## src/rtl/lvl_state_pkg.sv

```systemverilog
// Shared definitions for the level-states BRAM: FSM encoding and entry packing.
// Used by lvl_state_writer and by the backtrack-level search that reads the entries.
package lvl_state_pkg;

  typedef enum logic [1:0] {
    ST_IDLE  = 2'd0,
    ST_PUSH  = 2'd1,
    ST_CLEAR = 2'd2,
    ST_DONE  = 2'd3
  } lvl_state_t;

  localparam int HAS_BKT_BIT = 0;
  localparam int BIN_OFS     = 1;

  // Entries are handled at 32 bits so any instance width can cast down.
  function automatic logic [31:0] pack_entry(input logic [31:0] bin, input logic has_bkt);
    return (bin << BIN_OFS) | {31'd0, has_bkt};
  endfunction

  function automatic logic [31:0] entry_bin(input logic [31:0] entry);
    return entry >> BIN_OFS;
  endfunction

  function automatic logic entry_has_bkt(input logic [31:0] entry);
    return entry[HAS_BKT_BIT];
  endfunction

endpackage

```

## src/rtl/lvl_state_writer.sv

```systemverilog
// Write side of the level-states BRAM: records decisions, zeroes levels on backtrack.
// Define LVL_CLEAR_ON_BKT_EN to zero abandoned entries; otherwise backtrack only lowers top.
module lvl_state_writer
  import lvl_state_pkg::*;
#(
  parameter int WIDTH_LVL              = 16,
  parameter int WIDTH_BIN_ID           = 10,
  parameter int WIDTH_LVL_STATES       = 11,
  parameter int ADDR_WIDTH_LVLS_STATES = 9
) (
  input  logic                              clk,
  input  logic                              rst,
  input  logic                              start_push,
  input  logic [WIDTH_LVL-1:0]              push_lvl_i,
  input  logic [WIDTH_BIN_ID-1:0]           push_bin_i,
  input  logic                              start_clear,
  input  logic [WIDTH_LVL-1:0]              clear_lvl_i,
  output logic                              done_o,
  output logic                              busy_o,
  output logic                              apply_store_o,
  output logic                              overflow_o,
  output logic [WIDTH_LVL-1:0]              top_lvl_o,
  output logic                              ram_we_l_state_o,
  output logic [WIDTH_LVL_STATES-1:0]       ram_data_l_state_o,
  output logic [ADDR_WIDTH_LVLS_STATES-1:0] ram_addr_l_state_o
);

  lvl_state_t            state;
  logic [WIDTH_LVL-1:0]  push_lvl;
  logic [WIDTH_BIN_ID-1:0] push_bin;
  logic [WIDTH_LVL-1:0]  top_lvl;
  logic                  overflow;
  logic                  push_fits;
`ifdef LVL_CLEAR_ON_BKT_EN
  localparam logic [WIDTH_LVL-1:0] ONE = WIDTH_LVL'(1);
  logic [WIDTH_LVL-1:0]  cnt;
  logic [WIDTH_LVL-1:0]  clr_lvl;
`endif

  // Any set bit above the address field would alias onto a lower level.
  assign push_fits = (push_lvl >> ADDR_WIDTH_LVLS_STATES) == '0;

  // NOTE: all state updates use non-blocking assignments so every branch sees pre-edge values.
  always_ff @(posedge clk or negedge rst) begin
    if (!rst) begin
      state    <= ST_IDLE;
      push_lvl <= '0;
      push_bin <= '0;
      top_lvl  <= '0;
      overflow <= 1'b0;
`ifdef LVL_CLEAR_ON_BKT_EN
      cnt      <= '0;
      clr_lvl  <= '0;
`endif
    end else begin
      case (state)
        ST_IDLE: begin
          if (start_clear) begin
`ifdef LVL_CLEAR_ON_BKT_EN
            if (clear_lvl_i < top_lvl) begin
              state   <= ST_CLEAR;
              cnt     <= top_lvl;
              clr_lvl <= clear_lvl_i;
            end else begin
              state <= ST_DONE;
            end
`else
            if (clear_lvl_i < top_lvl) top_lvl <= clear_lvl_i;
            state <= ST_DONE;
`endif
          end else if (start_push) begin
            state    <= ST_PUSH;
            push_lvl <= push_lvl_i;
            push_bin <= push_bin_i;
          end
        end
        ST_PUSH: begin
          if (push_fits) top_lvl <= push_lvl;
          else           overflow <= 1'b1;
          state <= ST_DONE;
        end
`ifdef LVL_CLEAR_ON_BKT_EN
        ST_CLEAR: begin
          cnt <= cnt - ONE;
          // L+1 is the last level zeroed; root level 0 is therefore never touched.
          if (cnt == clr_lvl + ONE) begin
            top_lvl <= clr_lvl;
            state   <= ST_DONE;
          end
        end
`endif
        ST_DONE: state <= ST_IDLE;
        default: state <= ST_IDLE;
      endcase
    end
  end

  // Outputs decode registered state only, so they cannot glitch on input changes.
  always_comb begin
    // NOTE: every output gets a default first so no path infers a latch.
    ram_we_l_state_o   = 1'b0;
    ram_data_l_state_o = '0;
    ram_addr_l_state_o = '0;
    if (state == ST_PUSH && push_fits) begin
      ram_we_l_state_o   = 1'b1;
      ram_data_l_state_o = WIDTH_LVL_STATES'(pack_entry(32'(push_bin), 1'b0));
      ram_addr_l_state_o = ADDR_WIDTH_LVLS_STATES'(push_lvl);
    end
`ifdef LVL_CLEAR_ON_BKT_EN
    if (state == ST_CLEAR) begin
      ram_we_l_state_o   = 1'b1;
      ram_addr_l_state_o = ADDR_WIDTH_LVLS_STATES'(cnt);
    end
`endif
  end

  assign done_o        = (state == ST_DONE);
  assign busy_o        = (state != ST_IDLE);
  assign apply_store_o = (state == ST_PUSH) || (state == ST_CLEAR);
  assign overflow_o    = overflow;
  assign top_lvl_o     = top_lvl;

endmodule
```

## config.mk

```make
export PLATFORM = asap7
export DESIGN_NAME = lvl_state_writer
export DESIGN_NICKNAME = d
export VERILOG_FILES = /design/src/rtl/lvl_state_pkg.sv /design/src/rtl/lvl_state_writer.sv
export SDC_FILE = /design/constraint.sdc
export NUM_CORES = 1
export LEC_CHECK = 0
export BUFFER_PORTS_ARGS = -buffer_cell BUFx2_ASAP7_75t_R
export CAP_MARGIN = 20
export CORE_MARGIN = 1.5
export CORE_UTILIZATION = 40
export CORNER = TC
export CTS_CLUSTER_DIAMETER = 50
export DETAILED_ROUTE_END_ITERATION = 10
export PLACE_DENSITY = 0.62
export SETUP_SLACK_MARGIN = 40.0
export SYNTH_ARGS = -nofsm -noshare
export SYNTH_HDL_FRONTEND = slang
export SYNTH_SLANG_ARGS = --single-unit
```

## constraint.sdc

```tcl
# times in ps, capacitances in fF
create_clock -name clk -period 377 [get_ports clk]
set_input_delay 94.25 -clock clk [delete_from_list [all_inputs] [get_ports clk]]
set_output_delay 94.25 -clock clk [all_outputs]
set_load 2 [all_outputs]
```

==> impl_metrics.ini, run 1 <==
[status]
outcome = complete, no violations

[route]
via_per_inst = 6.93
detailroute.via_count = 4010
route.antenna.remaining_nets = 0
drt_iter0_drc = 86
drt_first_pass_iters = 4
wire_per_inst_um = 2.14
drc = 0
drt_wl_total_mm = 1.24

[die]
start_util_pct = 40.7
rows = 40
die-area_um2 = 195
coreArea_um2 = 118
die_y_um = 14.0
pin_count = 87
fp.dieW_um = 14.0

[timing]
hold_viol = 0
skew_ps = 3.73
fmax_mhz = 2690
tightest_slew_ps = 216
relSlewSlack_pct = 32.3
min_period_ps = 371
rsz0062_at_grt = true
setup_viol = 0
fin_crit_sh_pct = 98.5
slew_viol_final = 0

[power]
combPwrFrac_pct = 60.7
p_seq_share_pct = 31.8
power_density_mw_per_mm2 = 17300
power_switching_mw = 0.470
totalPowerFinal_mw = 1.08
switching_share_pct = 43.6
leakage_nw = 46.7
clock_power_share_pct = 7.5
p_int_mw = 0.607
ir_drop_v = 0.00513

[synth]
syn_area_um2 = 48.2
netlist-cell-type-count = 30
synth-async-reset-ratio_pct = 100
synth_seq_cells = 45
synthCells = 362
netlist.area_leader.share_pct = 35.4
synth_common_cells = 47 x NOR2x1, 45 x DFFASRHQNx1, 35 x NAND2x1
ys.flop_type = DFFASRHQNx1
syn_avg_cell_area_um2 = 0.133
synth_top_area_cell = DFFASRHQNx1
synth-warning-count = 1
seq_area_frac_synth_pct = 35.4
synth_area_leaders = DFFASRHQNx1 35%, NOR2x1 8.5%, AOI221x1 6.8%
yosys.cell_count.top_type = NOR2x1

[final_layout]
fillers = 680
fin_util_pct = 52.5
n_antenna_cell = 0
fin_nets = 545
drive_gt1_share_pct = 36.3
regArea_um2 = 17.1
multi_input_area_um2 = 27.7
area_growth_pct = 29.1
stdcell_area_um2 = 62.2

[clock_tree]
cts.clk_slew.worst_paths_ps = 25
numCtsBuffers = 5
cts-hold-fix-buffers = 0
htreeDepth = 2
cts_tree = built
clock_latency_ps = 58
cts_root_buf = BUFx4
cts.sinks = 45
clock_path_buffers = 2

[worst_hold_path]
whs_path_depth = 2
hold_class = primary input to flip-flop
hold_end = push_bin[2]$_DFFE_PN0P_
hp-start = push_bin_i[2]

[placed_design]
dp_hpwl_um = 841
gp_congestion = 0.557
dpl_cell_area_um2 = 57.6
port_buffers = 85

[critical_path]
timing.rr.end = top_lvl_o[6]$_DFFE_PN0P_
crit_type = flip-flop to output pin
worst_ep_required_time_ps = 283
regToRegSetupSlack_ps = 36
start_kind = flip-flop
arrival_ps = 277
crit_fanout = 5
rr_worst_depth = 7
r2r_start = push_lvl[13]$_DFFE_PN0P_
end_kind = output pin

[global_routing]
grt_pass1_wl_mm = 1.94
overflow = 0
grt_max_degree = 46
grt_pass1_vias = 3787
grt_usage_pct = 7.65

[flow_run]
cap_violations = 0
## final cells by class
cell class | count | share of cell area, %
well taps | 80 | 3.75
multi-input cells | 254 | 44.5
repair buffers | 123 | 18.1
clock buffers | 7 | 1.22
flip-flops and latches | 45 | 27.4
inverters | 24 | 1.76
tie cells | 46 | 3.23
## routing by layer
metal  vias up  GRT usage, %  routed length (um)
M3         258          14.9                 598
M4          45          2.81                 128
M1        1506             -                   -
M5           0          2.35                  43
M2        2201          17.3                 467
M6           0             0                   0
M7           -             0                   0
## state kept, by name (all words and copies together), names as in the netlist
name	count
push_lvl	16
push_bin	10
top_lvl_o	16
state	2
overflow_o	1
## cell usage in the layout, fill, tap and decap left out, drive strengths merged, types with 2 or more instances in the layout
cell type and instances:
AND2 5, AND3 17, AND4 21, AO21 32
AO22 3, AOI211 2, AOI221 16, BUF 130
DFFASRHQN 45, INV 24, NAND2 35, NOR2 47
OA21 2, OA211 18, OAI21 20, OR2 3
OR4 18, TIEHI 45, XNOR2 4, XOR2 4
## metrics by stage
step	std cells	setup WS, ps	hold slack, ps	TNS, ps
3_5_place_dp	554	9.79	56.3	0
5_1_grt	579	-5.66	50.9	-73.8
4_1_cts	571	4.03	52.3	0
6_report	579	5.79	53.3	0
2_1_floorplan	406	37.8	53.8	0
3_3_place_gp	554	13.3	55.2	0
## power by group through the flow
| stage | clock network, mW | logic [mW] | registers, mW |
|---|---|---|---|
| after CTS | 0.0823 | 0.616 | 0.340 |
| final | 0.0804 | 0.653 | 0.343 |
| after global routing | 0.0863 | 0.684 | 0.349 |
| after floorplan | 0 | 0.500 | 0.327 |
| after detailed placement | 0 | 0.576 | 0.352 |
| after global placement | 0 | 0.569 | 0.350 |
## cells by family after synthesis
group | after synthesis | share of synthesized area, %
AOI/OAI and AO/OA | 98 | 25.2
DFF | 45 | 35.4
and+or+nand+nor | 148 | 28.3
buffers and inverters | 61 | 8.26
other | 2 | 0.182
xor gates and xnor gates | 8 | 2.66
## how the worst max path moves through the flow
stage / slack, ps / end / depth (start not counted) / startpoint
after floorplan: 38 / ram_addr_l_state_o[0] / 7 / push_lvl[11]$_DFFE_PN0P_
after global routing: -6 / ram_data_l_state_o[7] / 6 / push_lvl[13]$_DFFE_PN0P_
final: 6 / ram_data_l_state_o[8] / 6 / push_lvl[13]$_DFFE_PN0P_
after detailed placement: 10 / top_lvl_o[1]$_DFFE_PN0P_ / 8 / clear_lvl_i[14]
after global placement: 13 / top_lvl_o[1]$_DFFE_PN0P_ / 8 / clear_lvl_i[10]
after CTS: 4 / ram_addr_l_state_o[7] / 6 / push_lvl[11]$_DFFE_PN0P_
## worst max-delay path, stage by stage, from the launching register on
cell and delay, ps:
DFFASRHQNx1 63, AND4x1 33, AND4x2 42, NAND2x2 20, BUFx6f 28, NOR2x1 11
BUFx3 20
## what timing repair did
action | in CTS | in global routing
setup buffers | 7 | 7
pin swaps | 2 | 4
setup endpoints to repair | 37 | 56
gates cloned | 3 | 1
resized for setup | 44 | 27
Note: power is estimated with default switching activity, not from simulation.
==> run 2: changes to the inputs <==
PLACE_DENSITY = 0.65   (was 0.62)
clock period = 330 ps   (was 377 ps; I/O delays follow)
==> impl_metrics.ini, run 2 (same netlist as run 1, synthesis figures left out) <==
[clock_tree]
clock_path_buffers = 2
cts.clk_slew.worst_paths_ps = 29
cts.sinks = 45
numCtsBuffers = 5
htreeDepth = 2
clock_latency_ps = 58
cts-hold-fix-buffers = 0
cts_tree = built
cts_root_buf = BUFx4

[timing]
slew_viol_final = 0
setup_tns_ps = -519
tightest_slew_ps = 205
hold_viol = 0
min_period_ps = 359
relSlewSlack_pct = 35.9
fin_crit_sh_pct = 109
worst_hold_slack_ps = 39.7
fmax_mhz = 2790
final.setup.worst_slack_ps = -28.7
skew_ps = 4.39
setup_viol = 20
rsz0062_at_grt = true

[global_routing]
grt_pass1_wl_mm = 1.98
grt_max_degree = 53
overflow = 0
grt_pass1_vias = 3869
grt_usage_pct = 7.76

[placed_design]
dp_hpwl_um = 858
port_buffers = 85
dp_slack_ps = -16.0
gp_congestion = 0.541

[route]
drc = 0
wire_per_inst_um = 2.08
via_per_inst = 6.86
drt_wl_total_mm = 1.24
detailroute.via_count = 4110
drt_first_pass_iters = 4
drt_iter0_drc = 118
route.antenna.remaining_nets = 0

[worst_hold_path]
hold_class = primary input to flip-flop

[critical_path]
cp_slowest_cell = DFFASRHQNx1
end_kind = output pin
worst_ep_required_time_ps = 248
max_stage_delay_ps = 63
crit_type = flip-flop to output pin
crit_family = simple AND/OR/NAND/NOR gates
crit_buf_inv = 2
crit_chain = AND4x1 > AND4x2 > NAND2x2 > BUFx12f > NOR2x1 > BUFx3
crit_fanout = 10
arrival_ps = 276
start_kind = flip-flop

[die]
fp.dieW_um = 14.0
pin_count = 87
die_y_um = 14.0
rows = 40
coreArea_um2 = 118
start_util_pct = 40.7
die-area_um2 = 195

[flow_run]
cap_violations = 0

[status]
violations = negative setup slack
outcome = complete, but fails checks

[final_layout]
fin_nets = 564
n_antenna_cell = 0
fillers = 676
final_cell_mix = 64 x BUFx2, 54 x BUFx3, 45 x DFFASRHQNx1, 45 x TIEHIx1, 36 x NOR2x1
drive_gt1_share_pct = 39.1
area_growth_pct = 33.6
layout_commonest_cell = BUFx2
fin_util_pct = 54.4

[power]
ir_drop_v = 0.00654
leakage_nw = 49.8
power_density_mw_per_mm2 = 19700
==> run 2: cell types whose count changed in the layout (fill, tap and decap cells not counted) <==
cell | before | now
INVx5 | 0 | 1
INVx3 | 1 | 2
BUFx5 | 1 | 0
AND2x4 | 0 | 1
NOR2x2 | 8 | 11
BUFx6f | 14 | 20
AND2x6 | 1 | 0
AO21x2 | 1 | 0
BUFx3 | 40 | 54
NOR2x1 | 39 | 36
BUFx4f | 1 | 0
AO21x1 | 31 | 32
==> run 2: final timing paths <==
check / from / to / slack [ps] / cells past startpoint
worst max-delay path: push_lvl[12]$_DFFE_PN0P_ / ram_data_l_state_o[3] / -29 / 6
worst min-delay path: push_lvl_i[4] / push_lvl[4]$_DFFE_PN0P_ / 40 / 2
worst max register to register: top_lvl_o[10]$_DFFE_PN0P_ / top_lvl_o[2]$_DFFE_PN0P_ / 9 / 7
worst min register to register: overflow_o$_DFFE_PN0P_ / overflow_o$_DFFE_PN0P_ / 54 / 1
max in group asynchronous: rst / top_lvl_o[0]$_DFFE_PN0P_ / 231 / 1
min in group asynchronous: rst / push_bin[1]$_DFFE_PN0P_ / 62 / 1
==> run 2: area by class of cell <==
type / instances / area (um^2) / share of cell area, %
tap: 80 / 2.33 / 3.62
inverter: 24 / 1.09 / 1.70
timing repair buffer: 142 / 13.3 / 20.7
multi-input combinational: 254 / 27.8 / 43.2
tie: 46 / 2.01 / 3.12
sequential: 45 / 17.1 / 26.5
clock inverter: 2 / 0.175 / 0.272
clock buffer: 6 / 0.583 / 0.906
==> run 2: stage by stage <==
stage	instance area (um^2)	power [mW]	instances
finish	64.4	1.27	599
global route	64.4	1.32	599
CTS	64.2	1.27	599
detailed placement	60.9	1.13	580
global placement	60.9	1.11	580
floorplan	51.1	0.956	406
==> run 2: worst reg2reg max path, stage by stage, from the launching register on <==
cell and delay (ps):
DFFASRHQNx1 71, OA211x2 46, AO21x1 24, OA211x2 31
AO221x2 47, BUFx6f 27, OR4x1 36, OA211x2 36
==> run 2: per-layer routing <==
metal | up-vias | wire (um) | track usage, %
M7 | - | 0 | 0
M6 | 0 | 0 | 0
M5 | 0 | 41 | 2.04
M4 | 43 | 157 | 3.12
M3 | 317 | 585 | 15.1
M2 | 2205 | 459 | 17.6
M1 | 1545 | - | -
==> run 2: power by group <==
part,internal [mW],switching (mW),total (mW)
clock network,0.0338,0.0578,0.0917
logic,0.402,0.396,0.798
registers,0.282,0.0994,0.381
total,0.718,0.553,1.27
==> run 2: what timing repair did <==
| action | CTS | global route |
|---|---|---|
| hold endpoints to repair | 0 | 0 |
| cloned | 3 | 0 |
| setup endpoints to repair | 39 | 61 |
| gates resized for setup | 48 | 3 |
| pin swaps | 1 | 3 |
| setup buffers | 8 | 0 |
==> run 3: changes to the inputs <==
CORE_UTILIZATION = 50   (was 40)
PLACE_DENSITY = 0.78   (was 0.65)
==> impl_metrics.ini, run 3 (same netlist as run 1, synthesis figures left out) <==
[global_routing]
grt_pass1_wl_mm = 1.96
grt_usage_pct = 9.08
overflow = 0
grt_max_degree = 46
grt_pass1_vias = 3975

[placed_design]
gp_congestion = 0.512
dpl_cell_area_um2 = 60.3
dp_slack_ps = -19.1
port_buffers = 85
dp_hpwl_um = 859

[timing]
fin_crit_sh_pct = 112
relSlewSlack_pct = 35.5
fmax_mhz = 2700
setup_viol = 20
final.setup.worst_slack_ps = -40.3
setup_tns_ps = -764
worst_hold_slack_ps = 32.6
hold_viol = 0
min_period_ps = 370
tightest_slew_ps = 207
skew_ps = 8.33
rsz0062_at_grt = true
slew_viol_final = 0

[die]
start_util_pct = 52.2
die-area_um2 = 164
coreArea_um2 = 92.4
rows = 35
fp.dieW_um = 12.8
pin_count = 87
die_y_um = 12.8

[final_layout]
fin_nets = 572
area_growth_pct = 36.3
drive_gt1_share_pct = 40.6
final_cell_mix = 67 x BUFx2, 57 x BUFx3, 45 x DFFASRHQNx1, 45 x TIEHIx1, 34 x NAND2x1
n_antenna_cell = 0
stdcell_area_um2 = 65.7
fin_util_pct = 71.1
layout_commonest_cell = BUFx2
fillers = 484

[status]
outcome = complete, but fails checks
violations = negative setup slack

[clock_tree]
numCtsBuffers = 5
clock_latency_ps = 61
cts_tree = built
clock_path_buffers = 2
cts-hold-fix-buffers = 0
cts.sinks = 45
htreeDepth = 2
cts_root_buf = BUFx2
cts.clk_slew.worst_paths_ps = 52

[power]
ir_drop_v = 0.00749
power_density_mw_per_mm2 = 20000
leakage_nw = 52.0

[worst_hold_path]
hold_class = primary input to flip-flop

[route]
m2_length_um = 396
drt_wl_total_mm = 1.25
drt_iter0_drc = 61
wire_per_inst_um = 2.09
drt_first_pass_iters = 3
drc = 0
via_per_inst = 7.04
wl_m4_um = 127
route.antenna.remaining_nets = 0
detailroute.via_count = 4201
m3_length_um = 651

[critical_path]
worst_ep_required_time_ps = 248
arrival_ps = 288
crit_type = flip-flop to output pin
end_kind = output pin
crit_fanout = 8
start_kind = flip-flop

[flow_run]
cap_violations = 0
run 3: worst paths after layout:
kind / startpoint / to / slack, ps / cells after the start
worst max-delay path: push_lvl[14]$_DFFE_PN0P_ / ram_addr_l_state_o[8] / -40 / 6
worst min-delay path: start_push / state[0]$_DFFE_PN0P_ / 33 / 2
worst max register to register: push_lvl[14]$_DFFE_PN0P_ / top_lvl_o[4]$_DFFE_PN0P_ / 4 / 7
worst min register to register: overflow_o$_DFFE_PN0P_ / overflow_o$_DFFE_PN0P_ / 56 / 1
max in group asynchronous: rst / top_lvl_o[4]$_DFFE_PN0P_ / 233 / 1
min in group asynchronous: rst / push_bin[2]$_DFFE_PN0P_ / 53 / 1
run 3: layer usage:
layer | global-route usage [%] | share of wire [%]
M6 | 0 | 0
M7 | 0 | 0
M2 | 18.9 | 32
M3 | 19.5 | 52
M4 | 2.20 | 10
M5 | 3.36 | 5.6
run 3: area by class of cell:
type	count	area, um^2	area share [%]
Clock inverter	3	0.510	0.777
Clock buffer	5	0.365	0.555
Tap cell	70	2.04	3.11
Timing Repair Buffer	150	14.6	22.2
Sequential cell	45	17.1	26.0
Multi-Input combinational cell	254	28.0	42.7
Tie cell	46	2.01	3.06
Inverter	24	1.11	1.69
run 3: worst max-delay path: stages, from the launching register on:
cell         delay, ps
DFFASRHQNx1         69
AND4x1              35
AND4x2              43
NAND2x2             19
BUFx12f             29
NOR2x2              12
BUFx6f              19
run 3: repair_timing:
item                                    in CTS  in global routing
gates resized for setup                     52                 20
hold endpoints to repair                     0                  0
pin swaps                                    2                  4
gates cloned                                 2                  1
endpoints found under the setup margin      49                 40
setup buffers                               15                  2
run 3: stage by stage:
step	instances	power (mW)
finish	597	1.31
global route	597	1.35
CTS	594	1.29
detailed placement	569	1.12
global placement	569	1.10
floorplan	406	0.956
run 3: report_power, final:
part / internal (mW) / leakage [nW] / switching, mW / total (mW)
registers: 0.280 / 8.13 / 0.0974 / 0.378
logic: 0.436 / 43.2 / 0.413 / 0.849
clock network: 0.0216 / 0.713 / 0.0623 / 0.0840
total: 0.738 / 52.0 / 0.573 / 1.31
